`src/rtl/core_pkg.sv`:
```
// rtl/core_pkg.sv - shared constants and types for the pipelined MIPS core
package core_pkg;

    localparam logic [31:0] RESET_PC  = 32'h0000_0000;
    localparam logic [31:0] NOP_INSTR = 32'h0000_0000;

    typedef enum logic [1:0] {
        IDLE  = 2'd0,
        FETCH = 2'd1,
        HELD  = 2'd2
    } if_state_t;

    typedef struct packed {
        logic [31:0] instr;
        logic [31:0] pc4;
        logic        valid;
    } if_id_t;

    localparam if_id_t IF_ID_BUBBLE = '{NOP_INSTR, 32'h0000_0000, 1'b0};

    function automatic logic [31:0] pc_plus4(input logic [31:0] pc);
        return pc + 32'd4;
    endfunction

endpackage

```
`src/rtl/if_id_reg.sv`:
```
// rtl/if_id_reg.sv - IF/ID pipeline register with load, flush-to-bubble and hold
module if_id_reg
    import core_pkg::*;
(
    input  logic   clk,
    input  logic   rst_n,
    input  logic   load,
    input  logic   flush,
    input  if_id_t d,
    output if_id_t q
);

    always_ff @(posedge clk or negedge rst_n) begin
        if (!rst_n) begin
            q <= IF_ID_BUBBLE;
        end else if (flush) begin
            q <= IF_ID_BUBBLE;
        end else if (load) begin
            q <= d;
        end
    end

endmodule

```
`src/rtl/if_stage.sv`:
```
// rtl/if_stage.sv - instruction fetch stage: PC, single-outstanding imem handshake, IF/ID load
module if_stage
    import core_pkg::*;
(
    input  logic        clk,
    input  logic        rst_n,
    input  logic        stall_i,
    input  logic        branch_i,
    input  logic [31:0] branch_target_i,
    input  logic        jump_i,
    input  logic [31:0] jump_target_i,
    output logic        imem_req_o,
    output logic [31:0] imem_addr_o,
    input  logic        imem_ready_i,
    input  logic [31:0] imem_rdata_i,
    output logic [31:0] id_instr_o,
    output logic [31:0] id_pc4_o,
    output logic        id_valid_o
);

    if_state_t   state_q, state_d;
    logic [31:0] pc_q, pc_d;
    logic [31:0] buf_q;
    logic        buf_capture;
    logic        ifid_load, ifid_flush;
    if_id_t      ifid_d, ifid_q;

    logic        redirect;
    logic [31:0] redirect_target;
    logic [31:0] pc4;

    assign redirect        = jump_i | branch_i;
    assign redirect_target = jump_i ? jump_target_i : branch_target_i;
    assign pc4             = pc_plus4(pc_q);

    always_ff @(posedge clk or negedge rst_n) begin
        if (!rst_n) begin
            state_q <= IDLE;
            pc_q    <= RESET_PC;
            buf_q   <= 32'h0000_0000;
        end else begin
            state_q <= state_d;
            pc_q    <= pc_d;
            if (buf_capture) begin
                buf_q <= imem_rdata_i;
            end
        end
    end

    always_comb begin
        state_d = state_q;
        if (redirect) begin
            state_d = FETCH;
        end else begin
            case (state_q)
                IDLE:    state_d = FETCH;
                FETCH:   if (imem_ready_i && stall_i) state_d = HELD;
                HELD:    if (!stall_i) state_d = FETCH;
                default: state_d = IDLE;
            endcase
        end
    end

    // A redirect outranks everything: the outstanding request is abandoned by moving the address.
    always_comb begin
        imem_req_o  = (state_q == FETCH);
        pc_d        = pc_q;
        buf_capture = 1'b0;
        ifid_load   = 1'b0;
        ifid_flush  = 1'b0;
        ifid_d      = '{imem_rdata_i, pc4, 1'b1};
        if (redirect) begin
            pc_d       = redirect_target;
            ifid_flush = 1'b1;
        end else begin
            case (state_q)
                FETCH: begin
                    if (imem_ready_i && !stall_i) begin
                        ifid_load = 1'b1;
                        pc_d      = pc4;
                    end else if (imem_ready_i && stall_i) begin
                        buf_capture = 1'b1;
                    end else if (!imem_ready_i && !stall_i) begin
                        ifid_flush = 1'b1;
                    end
                end
                HELD: begin
                    if (!stall_i) begin
                        ifid_load = 1'b1;
                        ifid_d    = '{buf_q, pc4, 1'b1};
                        pc_d      = pc4;
                    end
                end
                default: ;
            endcase
        end
    end

    if_id_reg u_if_id_reg (
        .clk   (clk),
        .rst_n (rst_n),
        .load  (ifid_load),
        .flush (ifid_flush),
        .d     (ifid_d),
        .q     (ifid_q)
    );

    assign imem_addr_o = pc_q;
    assign id_instr_o  = ifid_q.instr;
    assign id_pc4_o    = ifid_q.pc4;
    assign id_valid_o  = ifid_q.valid;

endmodule

```
`config.mk`:
```
export PLATFORM = asap7
export DESIGN_NAME = if_stage
export DESIGN_NICKNAME = d
export VERILOG_FILES = /design/src/rtl/core_pkg.sv /design/src/rtl/if_id_reg.sv /design/src/rtl/if_stage.sv
export SDC_FILE = /design/constraint.sdc
export NUM_CORES = 1
export LEC_CHECK = 0
export BUFFER_PORTS_ARGS = -buffer_cell BUFx4_ASAP7_75t_R
export CAP_MARGIN = 20
export CORE_MARGIN = 1.2
export CORE_UTILIZATION = 60
export CORNER = WC
export DETAILED_ROUTE_END_ITERATION = 16
export HOLD_SLACK_MARGIN = 3.0
export PLACE_DENSITY = 0.88
export SLEW_MARGIN = 20
export SYNTH_ARGS = -nofsm -noshare
export SYNTH_HDL_FRONTEND = slang
export SYNTH_SLANG_ARGS = --single-unit
```
`constraint.sdc`:
```
# times in ps, capacitances in fF
create_clock -name clk -period 880 [get_ports clk]
set_clock_uncertainty 15 [all_clocks]
set_input_delay 44 -clock clk [delete_from_list [all_inputs] [get_ports clk]]
set_output_delay 44 -clock clk [all_outputs]
set_load 0.5 [all_outputs]
```
`asap7_excerpts/config.mk`:
```
# From asap7/config.mk (excerpt)
# The design's config.mk overrides what is set with ?=.
export DONT_USE_CELLS          = *x1p*_ASAP7* *xp*_ASAP7*
export DONT_USE_CELLS          += SDF* ICG*
export PLACE_DENSITY ?= 0.60
export MIN_ROUTING_LAYER       ?= M2
export MIN_CLK_ROUTING_LAYER   ?= M4
export MAX_ROUTING_LAYER       ?= M7
```
`asap7_excerpts/tech.lef`:
```
# From asap7/lef/asap7_tech_1x_201209.lef (excerpt)
LAYER M1
  TYPE ROUTING ;
  DIRECTION VERTICAL ;
  PITCH 0.036 ;
  WIDTH 0.018 ;
END M1
LAYER M2
  TYPE ROUTING ;
  DIRECTION HORIZONTAL ;
  WIDTH 0.018 ;
  PITCH 0.045 0.036 ;
END M2
LAYER M3
  TYPE ROUTING ;
  DIRECTION VERTICAL ;
  PITCH 0.036 ;
  WIDTH 0.018 ;
END M3
LAYER M4
  TYPE ROUTING ;
  DIRECTION HORIZONTAL ;
  PITCH 0.048 ;
  WIDTH 0.024 ;
END M4
LAYER M5
  TYPE ROUTING ;
  DIRECTION VERTICAL ;
  PITCH 0.048 ;
  WIDTH 0.024 ;
END M5
LAYER M6
  TYPE ROUTING ;
  DIRECTION HORIZONTAL ;
  PITCH 0.064 ;
  WIDTH 0.032 ;
END M6
LAYER M7
  TYPE ROUTING ;
  DIRECTION VERTICAL ;
  PITCH 0.064 ;
  WIDTH 0.032 ;
  TYPE ROUTING ;
  DIRECTION VERTICAL ;
END M7
# From asap7/lef/asap7sc7p5t_28_R_1x_220121a.lef (excerpt)
SITE asap7sc7p5t
  CLASS CORE ;
  SIZE 0.054 BY 0.270 ;
END asap7sc7p5t
```
`asap7_excerpts/setRC.tcl`:
```
# From asap7/setRC.tcl (excerpt)
# Resistance in kohm and capacitance in fF, per um of wire. Final timing uses extracted values instead.
set_layer_rc -layer M2 -resistance 4.62311E-02 -capacitance 1.84542E-01
set_layer_rc -layer M3 -resistance 3.63251E-02 -capacitance 1.53955E-01
set_layer_rc -layer M4 -resistance 2.03083E-02 -capacitance 1.89434E-01
set_layer_rc -layer M5 -resistance 1.93005E-02 -capacitance 1.71593E-01
set_layer_rc -layer M6 -resistance 1.18619E-02 -capacitance 1.76146E-01
set_layer_rc -layer M7 -resistance 1.25311E-02 -capacitance 1.47030E-01
set_wire_rc -signal -resistance 3.23151E-02 -capacitance 1.73323E-01
set_wire_rc -clock -resistance 5.13971E-02 -capacitance 1.44549E-01
```
`asap7_excerpts/cells.lib`:
```
/* Excerpt of the cell library that the flow read, with its values unchanged. Cells: for some kinds
   of gate, the type with the most total area after synthesis of run 1. It also covers part of the
   worst setup path after synthesis of run 1. Some of that path's arcs have their delay table, in
   full. Further tables are examples, with their first few index points only. Units and nominal
   conditions, the same in each file, are given once. Other cells, attributes and tables are
   omitted. */
/* asap7/lib/NLDM/asap7sc7p5t_AO_RVT_SS_nldm_211120.lib.gz */
library (asap7sc7p5t_AO_RVT_SS_nldm_211120) {
  delay_model : table_lookup;
  capacitive_load_unit (1,ff);
  leakage_power_unit : "1pW";
  time_unit : "1ps";
  voltage_unit : "1V";
  nom_temperature : 100;
  nom_voltage : 0.63;
  operating_conditions (PVT_0P63V_100C) {
    process : 1;
    temperature : 100;
    voltage : 0.63;
  }
  cell (AO21x1_ASAP7_75t_R) {
    area : 0.08748;
    leakage_power () {
      value : 1595.57;
    }
    pin (Y) {
      direction : output;
      function : "(A1 * A2) + (B)";
    }
    pin (A1) {
      direction : input;
      capacitance : 0.514506;
    }
    pin (A2) {
      direction : input;
      capacitance : 0.528252;
    }
    pin (B) {
      direction : input;
      capacitance : 0.529141;
    }
  }
}
/* asap7/lib/NLDM/asap7sc7p5t_INVBUF_RVT_SS_nldm_220122.lib.gz */
library (asap7sc7p5t_INVBUF_RVT_SS_nldm_211120) {
  lu_table_template (delay_template_7x7_x1) {
    variable_1 : input_net_transition;
    variable_2 : total_output_net_capacitance;
  }
  power_lut_template (power_template_7x7_x1) {
    variable_1 : input_transition_time;
    variable_2 : total_output_net_capacitance;
  }
  cell (BUFx2_ASAP7_75t_R) {
    area : 0.0729;
    leakage_power () {
      value : 1885.9;
    }
    pin (Y) {
      direction : output;
      function : "A";
      internal_power () {
        related_pin : "A";
        rise_power (power_template_7x7_x1) {
          index_1 ("5, 10, 20");
          index_2 ("1.44, 2.88");
          values ( \
            "0.136934, 0.143171", \
            "0.135041, 0.141069", \
            "0.130876, 0.135984" \
          );
        }
      }
    }
    pin (A) {
      direction : input;
      capacitance : 0.5065;
    }
  }
  cell (BUFx3_ASAP7_75t_R) {
    area : 0.08748;
    pin (Y) {
      direction : output;
      function : "A";
      timing () {
        related_pin : "A";
        timing_sense : positive_unate;
        timing_type : combinational;
        cell_fall (delay_template_7x7_x1) {
          index_1 ("5, 10, 20, 40, 80, 160, 320");
          index_2 ("1.44, 2.88, 5.76, 11.52, 23.04, 46.08, 92.16");
          values ( \
            "24.8193, 28.1881, 33.8516, 43.8214, 62.7618, 100.097, 174.548", \
            "26.432, 29.8185, 35.4588, 45.4512, 64.3912, 101.754, 176.216", \
            "30.0864, 33.4763, 39.1304, 49.1311, 68.0859, 105.434, 179.877", \
            "37.0392, 40.4033, 46.0787, 56.0753, 74.8951, 112.239, 186.67", \
            "47.6339, 51.3206, 57.2445, 67.4644, 86.3942, 123.388, 197.774", \
            "61.529, 65.5229, 72.0153, 82.5057, 101.724, 138.992, 212.794", \
            "79.2514, 83.8899, 91.0093, 102.165, 121.673, 158.937, 233.361" \
          );
        }
      }
    }
    pin (A) {
      direction : input;
      capacitance : 0.587707;
    }
  }
}
/* asap7/lib/NLDM/asap7sc7p5t_SEQ_RVT_SS_nldm_220123.lib */
library (asap7sc7p5t_SEQ_RVT_SS_nldm_220123) {
  lu_table_template (delay_template_7x7) {
    variable_1 : input_net_transition;
    variable_2 : total_output_net_capacitance;
  }
  power_lut_template (passive_power_template_7x1) {
    variable_1 : input_transition_time;
  }
  cell (DFFASRHQNx1_ASAP7_75t_R) {
    area : 0.37908;
    leakage_power () {
      value : 4004.39;
    }
    pin (QN) {
      direction : output;
      function : "IQN";
      timing () {
        related_pin : "CLK";
        timing_sense : non_unate;
        timing_type : rising_edge;
        cell_fall (delay_template_7x7) {
          index_1 ("5, 10, 20, 40, 80, 160, 320");
          index_2 ("0.72, 1.44, 2.88, 5.76, 11.52, 23.04, 46.08");
          values ( \
            "80.3453, 89.6984, 103.894, 124.444, 157.11, 215.258, 327.35", \
            "82.1774, 91.5516, 105.75, 126.286, 158.988, 217.08, 329.112", \
            "85.879, 95.2297, 109.433, 129.978, 162.66, 220.817, 332.963", \
            "92.7843, 102.134, 116.347, 136.878, 169.595, 227.733, 339.94", \
            "103.8, 113.186, 127.4, 147.952, 180.674, 238.76, 350.848", \
            "119.48, 128.851, 143.06, 163.615, 196.357, 254.443, 366.515", \
            "141.763, 151.05, 165.217, 185.76, 218.484, 276.574, 388.898" \
          );
        }
      }
    }
    pin (CLK) {
      direction : input;
      capacitance : 0.433982;
      internal_power () {
        when : "(!D * !RESETN * !SETN * !QN)";
        rise_power (passive_power_template_7x1) {
          index_1 ("5, 10, 20");
          values ( \
            "0.212268, 0.210696, 0.208206" \
          );
        }
      }
    }
    pin (D) {
      direction : input;
      capacitance : 0.527811;
    }
    pin (RESETN) {
      direction : input;
      capacitance : 0.704025;
    }
    pin (SETN) {
      direction : input;
      capacitance : 1.02641;
    }
    ff (IQN,IQNN) {
      clear : "!SETN";
      clocked_on : "CLK";
      next_state : "!D";
      preset : "!RESETN";
    }
  }
}
/* asap7/lib/NLDM/asap7sc7p5t_SIMPLE_RVT_SS_nldm_211120.lib.gz */
library (asap7sc7p5t_SIMPLE_RVT_SS_nldm_211120) {
  lu_table_template (delay_template_7x7_x1) {
    variable_1 : input_net_transition;
    variable_2 : total_output_net_capacitance;
  }
  cell (OR5x1_ASAP7_75t_R) {
    area : 0.11664;
    pin (Y) {
      direction : output;
      function : "(A) + (B) + (C) + (D) + (E)";
      timing () {
        related_pin : "C";
        timing_sense : positive_unate;
        timing_type : combinational;
        cell_fall (delay_template_7x7_x1) {
          index_1 ("5, 10, 20, 40, 80, 160, 320");
          index_2 ("0.72, 1.44, 2.88, 5.76, 11.52, 23.04, 46.08");
          values ( \
            "67.2311, 74.3255, 85.5181, 103.583, 134.48, 191.606, 303.324", \
            "68.2751, 75.3588, 86.5638, 104.606, 135.54, 192.641, 304.344", \
            "70.1291, 77.1945, 88.3659, 106.487, 137.389, 194.478, 306.2", \
            "73.5133, 80.5999, 91.7795, 109.844, 140.758, 197.896, 309.604", \
            "80.0134, 87.1486, 98.3086, 116.329, 147.309, 204.452, 316.158", \
            "89.2119, 96.6654, 108.36, 126.848, 158.507, 215.865, 327.598", \
            "103.04, 110.902, 123.088, 142.452, 174.522, 232.659, 344.902" \
          );
        }
      }
    }
    pin (A) {
      direction : input;
      capacitance : 0.483058;
    }
    pin (B) {
      direction : input;
      capacitance : 0.434739;
    }
    pin (C) {
      direction : input;
      capacitance : 0.433194;
    }
    pin (D) {
      direction : input;
      capacitance : 0.434474;
    }
    pin (E) {
      direction : input;
      capacitance : 0.47167;
    }
  }
}
```
Cells and area after synthesis of run 1, for the excerpt's cell types.
Cells by type: DFFASRHQNx1 (count 131, total area 49.659 µm²); BUFx2 (count 114, total area 8.311 µm²); AO21x1 (count 87, total area 7.611 µm²); OR5x1 (count 7, total area 0.816 µm²); BUFx3 (count 2, total area 0.175 µm²); types not in the excerpt (27) (count 456, total area 41.670 µm²); all cells (count 797, total area 108.242 µm²).

Worst setup path after synthesis of run 1, arc by arc. No wires, ideal clock.

Path kind: flip-flop to flip-flop. Clock arrival at the launching flip-flop: 0.0 ps.

Arcs: DFFASRHQNx1 (pins CLK->QN, edge in and out rise->fall, input transition 0.0 ps, fanout 6, load 3.72 fF, cell delay 108.0 ps, arrival at the output 108.0 ps); OR5x1 (pins C->Y, edge in and out fall->fall, input transition 67.9 ps, fanout 1, load 1.12 fF, cell delay 82.0 ps, arrival at the output 190.0 ps); BUFx6f (pins A->Y, edge in and out fall->fall, input transition 31.1 ps, fanout 9, load 5.95 fF, cell delay 36.2 ps, arrival at the output 226.2 ps); OR3x1 (pins A->Y, edge in and out fall->fall, input transition 17.7 ps, fanout 3, load 1.41 fF, cell delay 48.0 ps, arrival at the output 274.2 ps); OR5x1 (pins D->Y, edge in and out fall->fall, input transition 26.4 ps, fanout 5, load 3.94 fF, cell delay 98.6 ps, arrival at the output 372.8 ps); AO32x1 (pins B1->Y, edge in and out fall->fall, input transition 59.4 ps, fanout 1, load 0.42 fF, cell delay 55.6 ps, arrival at the output 428.5 ps); AO32x1 (pins B1->Y, edge in and out fall->fall, input transition 16.2 ps, fanout 1, load 0.59 fF, cell delay 44.3 ps, arrival at the output 472.7 ps); BUFx3 (pins A->Y, edge in and out fall->fall, input transition 17.6 ps, fanout 1, load 0.52 fF, cell delay 27.0 ps, arrival at the output 499.8 ps).

Arrival: 499.8 ps. Required time: 854.1 ps. Setup slack: 354.3 ps.

==> metrics.md, run 1 <==
| Metric | Value |
|---|---|
| Finished Layout Cells | 1319 |
| Post-DP Area | roughly 130 sq um |
| Arrival @ worst endpoint | 719 ps |
| CP delay by family, top | compound AO/OA/AOI/OAI gates |
| Largest net degree at the start of global routing | 79 |
| FF-to-FF setup slack | between 200 and 250 ps |
| Critical-path top delay cell | BUFx2 |
| Worst Slack Setup Final | roughly 240 ps |
| DP Worst Slack | approximately 260 ps |
| Layout Nets | 1310 |
| DP Cell Count | around 1100 |
| Grt peak-use layer | M2 |
| Vias in the first global route | approximately 8800 |
| Global-route wire length before repair | approximately 4500 um |
| Clock Tree Root | BUFx4 |
| Yosys reg bits | about 130 |
| Finished Cell Area | ~150 sq um |
| First-pass DRT Iterations | 4 |
| Worst-path cell chain | INVx1 > OR3x1 > AO21x1 > NAND2x1 > BUFx2 > AO32x1 |
| Power Total | ~0.37 mW |
| Worst reg2reg path depth | 6 |
| Crit. End Element | flip-flop |
| Post-Syn Instances | ~800 |
| Worst vdd ir | 1310 uV |
| Most frequent cells in the layout | BUFx4 (199), BUFx2 (175), DFFASRHQNx1 (131), TIEHIx1 (131), INVx1 (113) |
| Switching share of total power | 0.304 |
| CP peak stage delay | 120 ps |
| Core Area | 176 sq um |
| Drt drc | 0 |
| Share of layout cells above drive strength 1 | 0.393 |
| Skew-Pair Late Insertion Delay | 124 ps |
| Worst Hold Class | input pin to flip-flop |
| Pleak | between 1500 and 2000 nW |
| Async SR Flop Fraction | 1.00 |
| Initial Util | 0.613 |
| WL final | slightly below 3000 um |
| Tot GR Track Use | 0.141 |
| Fin crit period | approximately 640 ps |
| Die X | 15.8 um |
| Fill cells | about 700 |
| Worst path buffer plus inverter count | 2 |
| M3 Resource Use GR | 0.295 |
| Final cell utilization of the core | 0.834 |
| Yosys warns | 1 |
| Number of port buffers | 199 |
| RSZ-0062 raised after global routing | false |
| Crit path kind | flip-flop to flip-flop |
| CTS H-tree depth | 4 |
| Per-cell routed wire length | 2.23 um |
| Clock sink total | around 130 |
| Net Switching | around 0.11 mW |
| R2R Path End | u_if_id_reg.q[19] |
| Crit Reg-Reg Startpoint | state_q[1] |
| Hold_buf cts | 166 |
| CP Data Required Time | between 900 and 1000 ps |
| Fmax | about 1600 MHz |
| MaxCap Viol Count | 0 |
| Sequential-to-total area share from yosys stat | 0.459 |
| Setup Viol. Count Final | 0 |
| DRT antenna net count | 0 |
| Setup TNS | 0 ps |
| Clk pwr share | 0.374 |
| Placer Congestion | about 0.59 |
| Internal Pwr Total | about 0.26 mW |
| Setup crit start kind | flip-flop |
| Slew Limit Fails | 0 |
| Synth-to-layout area growth | 36.0% |
| Via Count | 9530 |
| Leading cell type in the layout, fill and taps excluded | BUFx4 |
| Pwr dens | between 2000 and 3000 mW/mm^2 |
| Status | finished clean |
| GRT overflow | 0 |
| Cell Area, Synth | ~110 sq um |
| Sequential power share | 0.362 |
| Clock Path Buffers | 2 |
| Tcrit/Tclk final | 0.732 |
| Post-synthesis average cell area | 0.136 sq um |
| Vert. Die Dim | 15.8 um |
| Vias per cell | roughly 7.2 |
| Site Rows | 49 |
| Hold Path Depth | 4 |
| Detailed Route Iter0 Violations | around 310 |
| Final Hold Viols | 0 |
| CTS buffer count | 17 |
| Synth unique cells | 32 |
| Measured slew at the worst slew-check pin | around 250 ps |
| Hold WS | approximately 7.7 ps |
| Critical path fanouts, max | 44 |
| N_diodes | 0 |
| Most used flip-flop cell after synthesis | DFFASRHQNx1 |
| Detailed Place HPWL | roughly 1900 um |
| Clk slew on worst S/H paths | approximately 23 ps |
| Die area | approximately 250 sq um |
| Gate power share | 0.264 |
| Post-CTS Setup Inserts | 0 |
| Routing usage on M2 | 0.302 |
| Min-Delay Endpoint | imem_addr_o[2] |
| CTS tree | done |
| Max_slew headroom | 0.213 |
| M4 usage | 0.0472 |
| Ports | 200 |
| Hold Startpoint | jump_target_i[2] |
area by class of cell:
type / instances / area [sq um] / share of cell area
Sequential cell: 131 / 49.7 / 0.337
Multi-Input combinational cell: 434 / 44.9 / 0.305
Timing Repair Buffer: 379 / 34.0 / 0.231
Tie cell: 131 / 5.73 / 0.0389
Inverter: 114 / 5.00 / 0.0340
Clock buffer: 22 / 4.20 / 0.0285
Tap cell: 98 / 2.86 / 0.0194
Clock inverter: 10 / 0.875 / 0.00594
worst min-delay path, delay by kind of cell:
| kind | cells | cell delay (ps) |
|---|---|---|
| compound gates | 2 | 61 |
| simple gates | 1 | 29 |
| buf+inv | 1 | 34 |
cells in the mapped netlist (all sizes together), types with 3 or more instances:
| library cell | count | area (sq um) |
|---|---|---|
| DFFASRHQN | 131 | 49.7 |
| BUF | 117 | 8.63 |
| INV | 114 | 4.99 |
| AO21 | 87 | 7.61 |
| NOR2 | 71 | 6.21 |
| AO32 | 60 | 7.00 |
| OR3 | 24 | 2.10 |
| AND3 | 23 | 2.01 |
| NAND2 | 20 | 1.75 |
| OA211 | 19 | 2.22 |
| AND2 | 14 | 1.22 |
| AOI21 | 14 | 1.63 |
| OAI22 | 13 | 1.90 |
| AO221 | 12 | 1.75 |
| OA21 | 12 | 1.22 |
| OR4 | 12 | 1.22 |
| XNOR2 | 12 | 1.95 |
| OAI21 | 10 | 1.17 |
| OR2 | 9 | 0.787 |
| OR5 | 7 | 0.816 |
| AOI211 | 4 | 0.700 |
| OA22 | 3 | 0.437 |
sequential cells by signal (all words and copies together), names as in the netlist:
name and count:
u_if_id_reg.q 65, state_q 2, buf_q 32, imem_addr_o 32
kinds of logic (layout without fill, tap and decap cells):
kind of cell	count (synthesis)	count (layout)	synth area share
other	1	131	0.000404
AO/OA/AOI/OAI	238	238	0.243
AND/OR/NAND/NOR	183	183	0.152
flip-flops	131	131	0.459
buffers and inverters	231	525	0.126
XOR/XNOR	13	13	0.0195
power groups by stage:
stage	Clock [mW]	Sequential, mW	Combinational (mW)
global route	0.144	0.136	0.103
detailed placement	0	0.137	0.0789
finish	0.140	0.135	0.0985
CTS	0.140	0.135	0.0959
global placement	0	0.136	0.0781
floorplan	0	0.134	0.0529
metal layers:
layer  wire length [um]  vias to the layer above  part of all wire
M4                  490                      150              0.17
M2                  818                     5000              0.28
M5                  150                        0             0.051
M7                    0                        -                 0
M3                 1480                      997              0.50
M6                    0                        0                 0
M1                    -                     3383                 -
how the worst max path moves through the flow:
stage | startpoint | endpoint | slack (ps) | cells past startpoint
floorplan | imem_addr_o[4] | imem_addr_o[26] | 354 | 7
detailed placement | state_q[1] | u_if_id_reg.q[19] | 264 | 6
CTS | state_q[1] | u_if_id_reg.q[54] | 263 | 6
finish | state_q[1] | u_if_id_reg.q[19] | 236 | 6
global placement | state_q[1] | u_if_id_reg.q[19] | 274 | 6
global route | state_q[1] | u_if_id_reg.q[19] | 222 | 6
No activity file was read; power rests on OpenSTA's default activity.
==> inputs of run 2 (changes only) <==
--- a/config.mk
+++ b/config.mk
@@ -8,11 +8,11 @@
 export BUFFER_PORTS_ARGS = -buffer_cell BUFx4_ASAP7_75t_R
 export CAP_MARGIN = 20
 export CORE_MARGIN = 1.2
-export CORE_UTILIZATION = 60
+export CORE_UTILIZATION = 55
 export CORNER = WC
 export DETAILED_ROUTE_END_ITERATION = 16
 export HOLD_SLACK_MARGIN = 3.0
-export PLACE_DENSITY = 0.88
+export PLACE_DENSITY = 0.82
 export SLEW_MARGIN = 20
 export SYNTH_ARGS = -nofsm -noshare
 export SYNTH_HDL_FRONTEND = slang
==> constraint.sdc (replaced) <==
# times in ps, capacitances in fF
create_clock -name clk -period 600 [get_ports clk]
set_clock_uncertainty 15 [all_clocks]
set_input_delay 30 -clock clk [delete_from_list [all_inputs] [get_ports clk]]
set_output_delay 30 -clock clk [all_outputs]
set_load 0.5 [all_outputs]
==> run 2 against run 1 <==
Routed wire length rose by 1.5%; die area grew 7.7%; register-to-register slack worse by 210 ps; flip-flop and latch count stayed put; combinational power rose by 57%; first-iteration DRC count shrank 19%; critical path depth increased by 1; sequential share of layout area fell by 1.0 points; critical endpoint is now imem_addr_o[29]; largest cell class unchanged; largest power group unchanged.
==> metrics.md, run 2 (same netlist as run 1, synthesis figures left out) <==
| Metric | Value |
|---|---|
| Max_slew headroom | 0.307 |
| Routed wl M3 | 1480 um |
| Net Switching | about 0.16 mW |
| Leading cell type in the layout, fill and taps excluded | BUFx2 |
| CTS buffer count | 17 |
| Critical path fanouts, max | 7 |
| RSZ-0062 raised after global routing | false |
| CP peak stage delay | around 110 ps |
| CTS H-tree depth | 4 |
| Post-CTS Setup Inserts | 0 |
| Clk pwr share | 0.373 |
| Pleak | roughly 1700 nW |
| MaxCap Viol Count | 0 |
| DRT antenna net count | 0 |
| Clock Path Buffers | 2 |
| Per-cell routed wire length | ~2.2 um |
| Critical-path top delay cell | DFFASRHQNx1 |
| Clock Tree Root | BUFx4 |
| Measured slew at the worst slew-check pin | 222 ps |
| Largest net degree at the start of global routing | 73 |
| Tot GR Track Use | 0.134 |
| N_diodes | 0 |
| Largest reg by FF count | u_if_id_reg.q |
| CTS tree | done |
| Vert. Die Dim | roughly 16 um |
| Crit. End Element | flip-flop |
| Vias in the first global route | 9045 |
| Arrival @ worst endpoint | 647 ps |
| Worst Hold Class | input pin to asynchronous set/reset pin |
| Skew-Pair Late Insertion Delay | approximately 120 ps |
| Synth-to-layout area growth | 40.1% |
| DP Cell Count | between 1000 and 1500 |
| M4 wire length | around 470 um |
| Finished Layout Cells | ~1400 |
| Clock sink total | roughly 130 |
| Number of port buffers | between 150 and 200 |
| GRT overflow | 0 |
| Share of layout cells above drive strength 1 | 0.421 |
| Ports | 200 |
| Most frequent cells in the layout | BUFx2 (231), BUFx4 (199), DFFASRHQNx1 (131), TIEHIx1 (131), INVx1 (113) |
| Top cell by count, worst path | BUFx2 |
| Tcrit/Tclk final | 0.953 |
| Clk slew on worst S/H paths | between 20 and 25 ps |
| Pwr dens | ~3700 mW/mm^2 |
| Die area | ~270 sq um |
| Layout Nets | ~1400 |
| Detailed Place HPWL | between 1500 and 2000 um |
| Fmax | approximately 1700 MHz |
| M3 Resource Use GR | 0.279 |
| Status | finished clean |
| Switching share of total power | 0.291 |
| Global-route wire length before repair | between 4000 and 5000 um |
| Crit path kind | flip-flop to flip-flop |
| Routed M2 length | about 860 um |
| Drt drc | 0 |
| M4 usage | 0.0503 |
| Setup Viol. Count Final | 0 |
| Setup crit start kind | flip-flop |
| Grt peak-use layer | M3 |
| Sequential power share | 0.349 |
| Setup TNS | 0 ps |
| Worst vdd ir | between 1500 and 2000 uV |
| Gate power share | 0.277 |
| Core Area | approximately 190 sq um |
| Vias per cell | approximately 7 |
| Via Count | 9672 |
| WL final | around 3000 um |
| CP Data Required Time | 675 ps |
| Slew Limit Fails | 0 |
| Worst-path cell chain | OR5x1 > OR3x1 > BUFx2 > OR4x1 > AO21x1 > AOI221x1 > BUFx2 |
| Max reg flops | 65 |
| Final Hold Viols | 0 |
| Internal Pwr Total | 0.393 mW |
| Fin crit period | 572 ps |
| Routing usage on M2 | 0.279 |
| Initial Util | 0.562 |
| Placer Congestion | 0.595 |
| Hold WS | about 3.5 ps |
| Detailed Route Iter0 Violations | approximately 250 |
| Die X | ~16 um |
| First-pass DRT Iterations | 6 |
| Fill cells | around 900 |
| Site Rows | 51 |
| Hold_buf cts | slightly above 200 |
-- run 2: cell count changes in the layout (fill, tap and decap cells not counted), sizes merged --
cell / before / now
INV: 124 / 120
BUF: 401 / 463
-- run 2: metrics by stage --
step	area [sq um]	total power [mW]	setup WS (ps)	util
floorplan	114	0.274	74.3	-
finish	152	0.557	28.5	0.788
CTS	151	0.554	33.7	0.787
global route	152	0.573	17.9	0.788
global placement	131	0.318	59.3	0.682
detailed placement	131	0.319	53.0	0.682
-- run 2: critical path, delay by kind of cell (launching register included) --
family / cells / cell delay [ps]
compound gates: 2 / 66
buf+inv: 2 / 92
flops: 1 / 112
simple gates: 3 / 252
-- run 2: final timing paths --
path	startpoint	depth (start not counted)	end	slack (ps)
setup / recovery	imem_addr_o[5]	7	imem_addr_o[29]	28
hold / removal	rst_n	5	imem_addr_o[16]	4
setup reg to reg	imem_addr_o[5]	7	imem_addr_o[29]	28
hold reg to reg	u_if_id_reg.q[29]	1	u_if_id_reg.q[29]	69
max in group asynchronous	rst_n	5	buf_q[1]	482
min in group clk	branch_target_i[6]	6	imem_addr_o[6]	8
-- run 2: power by group through the flow --
| stage | clock, mW | combinational [mW] | sequential [mW] |
|---|---|---|---|
| 5_1_grt | 0.216 | 0.161 | 0.196 |
| 3_3_place_gp | 0 | 0.121 | 0.197 |
| 2_1_floorplan | 0 | 0.0772 | 0.197 |
| 6_report | 0.208 | 0.155 | 0.195 |
| 3_5_place_dp | 0 | 0.122 | 0.197 |
| 4_1_cts | 0.208 | 0.152 | 0.194 |
-- run 2: area by class of cell --
cell class	count	area, sq um	share of cell area
multi-input cells	434	44.9	0.296
repair buffers	438	38.2	0.252
inverters	114	5.00	0.0330
clock buffers	25	4.68	0.0309
well taps	102	2.97	0.0196
tie cells	131	5.73	0.0378
clock inverters	6	0.481	0.00317
flip-flops and latches	131	49.7	0.327
-- run 2: metal layers --
metal  share of wire  vias up
M1                 -     3501
M2              0.29     5036
M3              0.50      967
M4              0.16      166
M5             0.056        2
M6            0.0013        0
M7                 0        -
==> inputs of run 3 (changes only) <==
--- a/config.mk
+++ b/config.mk
@@ -5,14 +5,14 @@
 export SDC_FILE = /design/constraint.sdc
 export NUM_CORES = 1
 export LEC_CHECK = 0
-export BUFFER_PORTS_ARGS = -buffer_cell BUFx4_ASAP7_75t_R
 export CAP_MARGIN = 20
 export CORE_MARGIN = 1.2
-export CORE_UTILIZATION = 55
+export CORE_UTILIZATION = 63
 export CORNER = WC
 export DETAILED_ROUTE_END_ITERATION = 16
+export DONT_BUFFER_PORTS = 1
 export HOLD_SLACK_MARGIN = 3.0
-export PLACE_DENSITY = 0.82
+export PLACE_DENSITY = 0.81
 export SLEW_MARGIN = 20
 export SYNTH_ARGS = -nofsm -noshare
 export SYNTH_HDL_FRONTEND = slang
==> constraint.sdc (replaced) <==
# times in ps, capacitances in fF
create_clock -name clk -period 730 [get_ports clk]
set_clock_uncertainty 15 [all_clocks]
set_input_delay 36.5 -clock clk [delete_from_list [all_inputs] [get_ports clk]]
set_output_delay 36.5 -clock clk [all_outputs]
set_load 0.5 [all_outputs]
==> run 3 against run 2 <==
Sequential share of layout area is 4.1 points higher; combinational power is 32% lower; total power is 23% lower; largest cell class unchanged; worst setup slack better by 59 ps; utilization is 2.8 points higher; critical endpoint is now imem_addr_o[21]; flip-flop and latch count stayed put; die area is 11% lower; sequential power is 16% lower; via count is 4.1% lower; largest power group unchanged.
==> metrics.md, run 3 (same netlist as run 1, synthesis figures left out) <==
| Metric | Value |
|---|---|
| Post-DP Area | between 100 and 150 sq um |
| WL final | 2950 um |
| Finished Layout Cells | about 1200 |
| Tcrit/Tclk final | 0.881 |
| DRT antenna net count | 0 |
| Pleak | 1250 nW |
| Share of layout cells above drive strength 1 | 0.341 |
| Per-cell routed wire length | approximately 2.4 um |
| Internal Pwr Total | between 0.3 and 0.4 mW |
| Worst Hold Class | input pin to flip-flop |
| Largest reg by FF count | u_if_id_reg.q |
| Power Total | about 0.43 mW |
| CTS tree | done |
| Number of port buffers | 0 |
| Largest net degree at the start of global routing | around 130 |
| Worst path buffer plus inverter count | 1 |
| Detailed Route Iter0 Violations | around 380 |
| Pwr dens | 3200 mW/mm^2 |
| Worst-path cell chain | OR5x1 > OR3x1 > OR5x1 > OA211x2 > AOI21x1 > BUFx2 |
| Arrival @ worst endpoint | 717 ps |
| Setup TNS | 0 ps |
| Site Rows | 47 |
| N_diodes | 0 |
| Slew Limit Fails | 0 |
| Most frequent cells in the layout | BUFx2 (282), DFFASRHQNx1 (131), TIEHIx1 (131), INVx1 (113), AO21x1 (87) |
| Routed M2 length | approximately 790 um |
| Fin crit period | 643 ps |
| Critical-path top delay cell | OR5x1 |
| CTS buffer count | 17 |
| Core Area | 165 sq um |
| Post-CTS Setup Inserts | 0 |
| Max_slew headroom | 0.223 |
| Fill cells | 639 |
| Register area | about 50 sq um |
| Routed wl M3 | 1480 um |
| Finished Cell Area | around 130 sq um |
| Worst Slack Setup Final | just under 90 ps |
| Hold WS | ~4.6 ps |
| RSZ-0062 raised after global routing | false |
| Critical path fanouts, max | 12 |
| Crit path kind | flip-flop to flip-flop |
| GRT overflow | 0 |
| Global-route wire length before repair | between 4000 and 5000 um |
| Initial Util | 0.655 |
| Clock Path Buffers | 2 |
| Via Count | approximately 9000 |
| Drt drc | 0 |
| M4 wire length | 496 um |
| Hold_buf cts | roughly 190 |
| Fmax | ~1600 MHz |
| CP delay by family, top | simple AND/OR/NAND/NOR gates |
| Detailed Place HPWL | 1780 um |
| CP peak stage delay | 129 ps |
| Placer Congestion | between 0.5 and 0.6 |
| Vias in the first global route | between 8000 and 9000 |
| DP Cell Count | about 910 |
| Worst vdd ir | about 1700 uV |
| Setup crit start kind | flip-flop |
| DP Worst Slack | roughly 130 ps |
| Vias per cell | approximately 7.6 |
| MaxCap Viol Count | 0 |
| Clock Tree Root | BUFx4 |
| Synth-to-layout area growth | 24.5% |
| Skew-Pair Late Insertion Delay | 123 ps |
| Crit. End Element | flip-flop |
| CP Data Required Time | a little over 800 ps |
| Switching share of total power | 0.298 |
| Leading cell type in the layout, fill and taps excluded | BUFx2 |
| Final Hold Viols | 0 |
| CTS H-tree depth | 4 |
| Clk slew on worst S/H paths | 22 ps |
| Status | finished clean |
| Top cell by count, worst path | OR5x1 |
| Layout Nets | 1218 |
| Die area | 240 sq um |
| Tot GR Track Use | 0.138 |
| Final cell utilization of the core | 0.816 |
| Clk pwr share | 0.379 |
| Setup Viol. Count Final | 0 |
| Measured slew at the worst slew-check pin | approximately 250 ps |
| Max reg flops | 65 |
| Sequential power share | 0.378 |
| Gate power share | 0.243 |
| Clock sink total | between 100 and 150 |
| First-pass DRT Iterations | 4 |
| Multi-input gate area | 44.9 sq um |
| Die X | around 16 um |
| Vert. Die Dim | roughly 16 um |
| Net Switching | 0.128 mW |
| Ports | 200 |
## run 3: cell count changes in the layout (fill, tap and decap cells not counted), sizes merged
cell	previous run	this run
BUF	463	312
INV	120	117
## run 3: final cells by class
type | instances | area share
clock buffers | 25 | 0.0338
clock inverters | 3 | 0.00173
inverters | 114 | 0.0371
multi-input cells | 434 | 0.333
flip-flops and latches | 131 | 0.368
well taps | 94 | 0.0203
tie cells | 131 | 0.0425
repair buffers | 287 | 0.163
## run 3: metal layers
| layer | vias up | track usage |
|---|---|---|
| M7 | - | 0 |
| M2 | 4807 | 0.284 |
| M1 | 3194 | - |
| M5 | 2 | 0.0592 |
| M4 | 171 | 0.0529 |
| M6 | 2 | 0 |
| M3 | 1098 | 0.284 |
## run 3: worst paths after layout
check                                     from                end  slack [ps]  depth (start not counted)
min reg2reg                   u_if_id_reg.q[7]   u_if_id_reg.q[7]          69                          1
max in group asynchronous                rst_n  u_if_id_reg.q[62]         483                          8
min in group asynchronous                rst_n    imem_addr_o[21]          21                          6
max                             imem_addr_o[4]    imem_addr_o[21]          87                          6
min                        branch_target_i[12]    imem_addr_o[12]           5                          6
max reg2reg                     imem_addr_o[4]    imem_addr_o[21]          87                          6
## run 3: worst reg2reg max path: cells and delay by family, from the launching register on
family / cells / stage delay (ps)
buffers and inverters: 1 / 30
DFF: 1 / 122
AOI/OAI and AO/OA: 2 / 88
and+or+nand+nor: 3 / 355
## run 3: power by group through the flow
stage	Combinational [mW]	Clock, mW	Sequential, mW
after floorplan	0.0636	0	0.162
after global placement	0.0630	0	0.164
after detailed placement	0.0640	0	0.165
after CTS	0.0919	0.163	0.163
after global routing	0.109	0.168	0.164
final	0.105	0.164	0.163
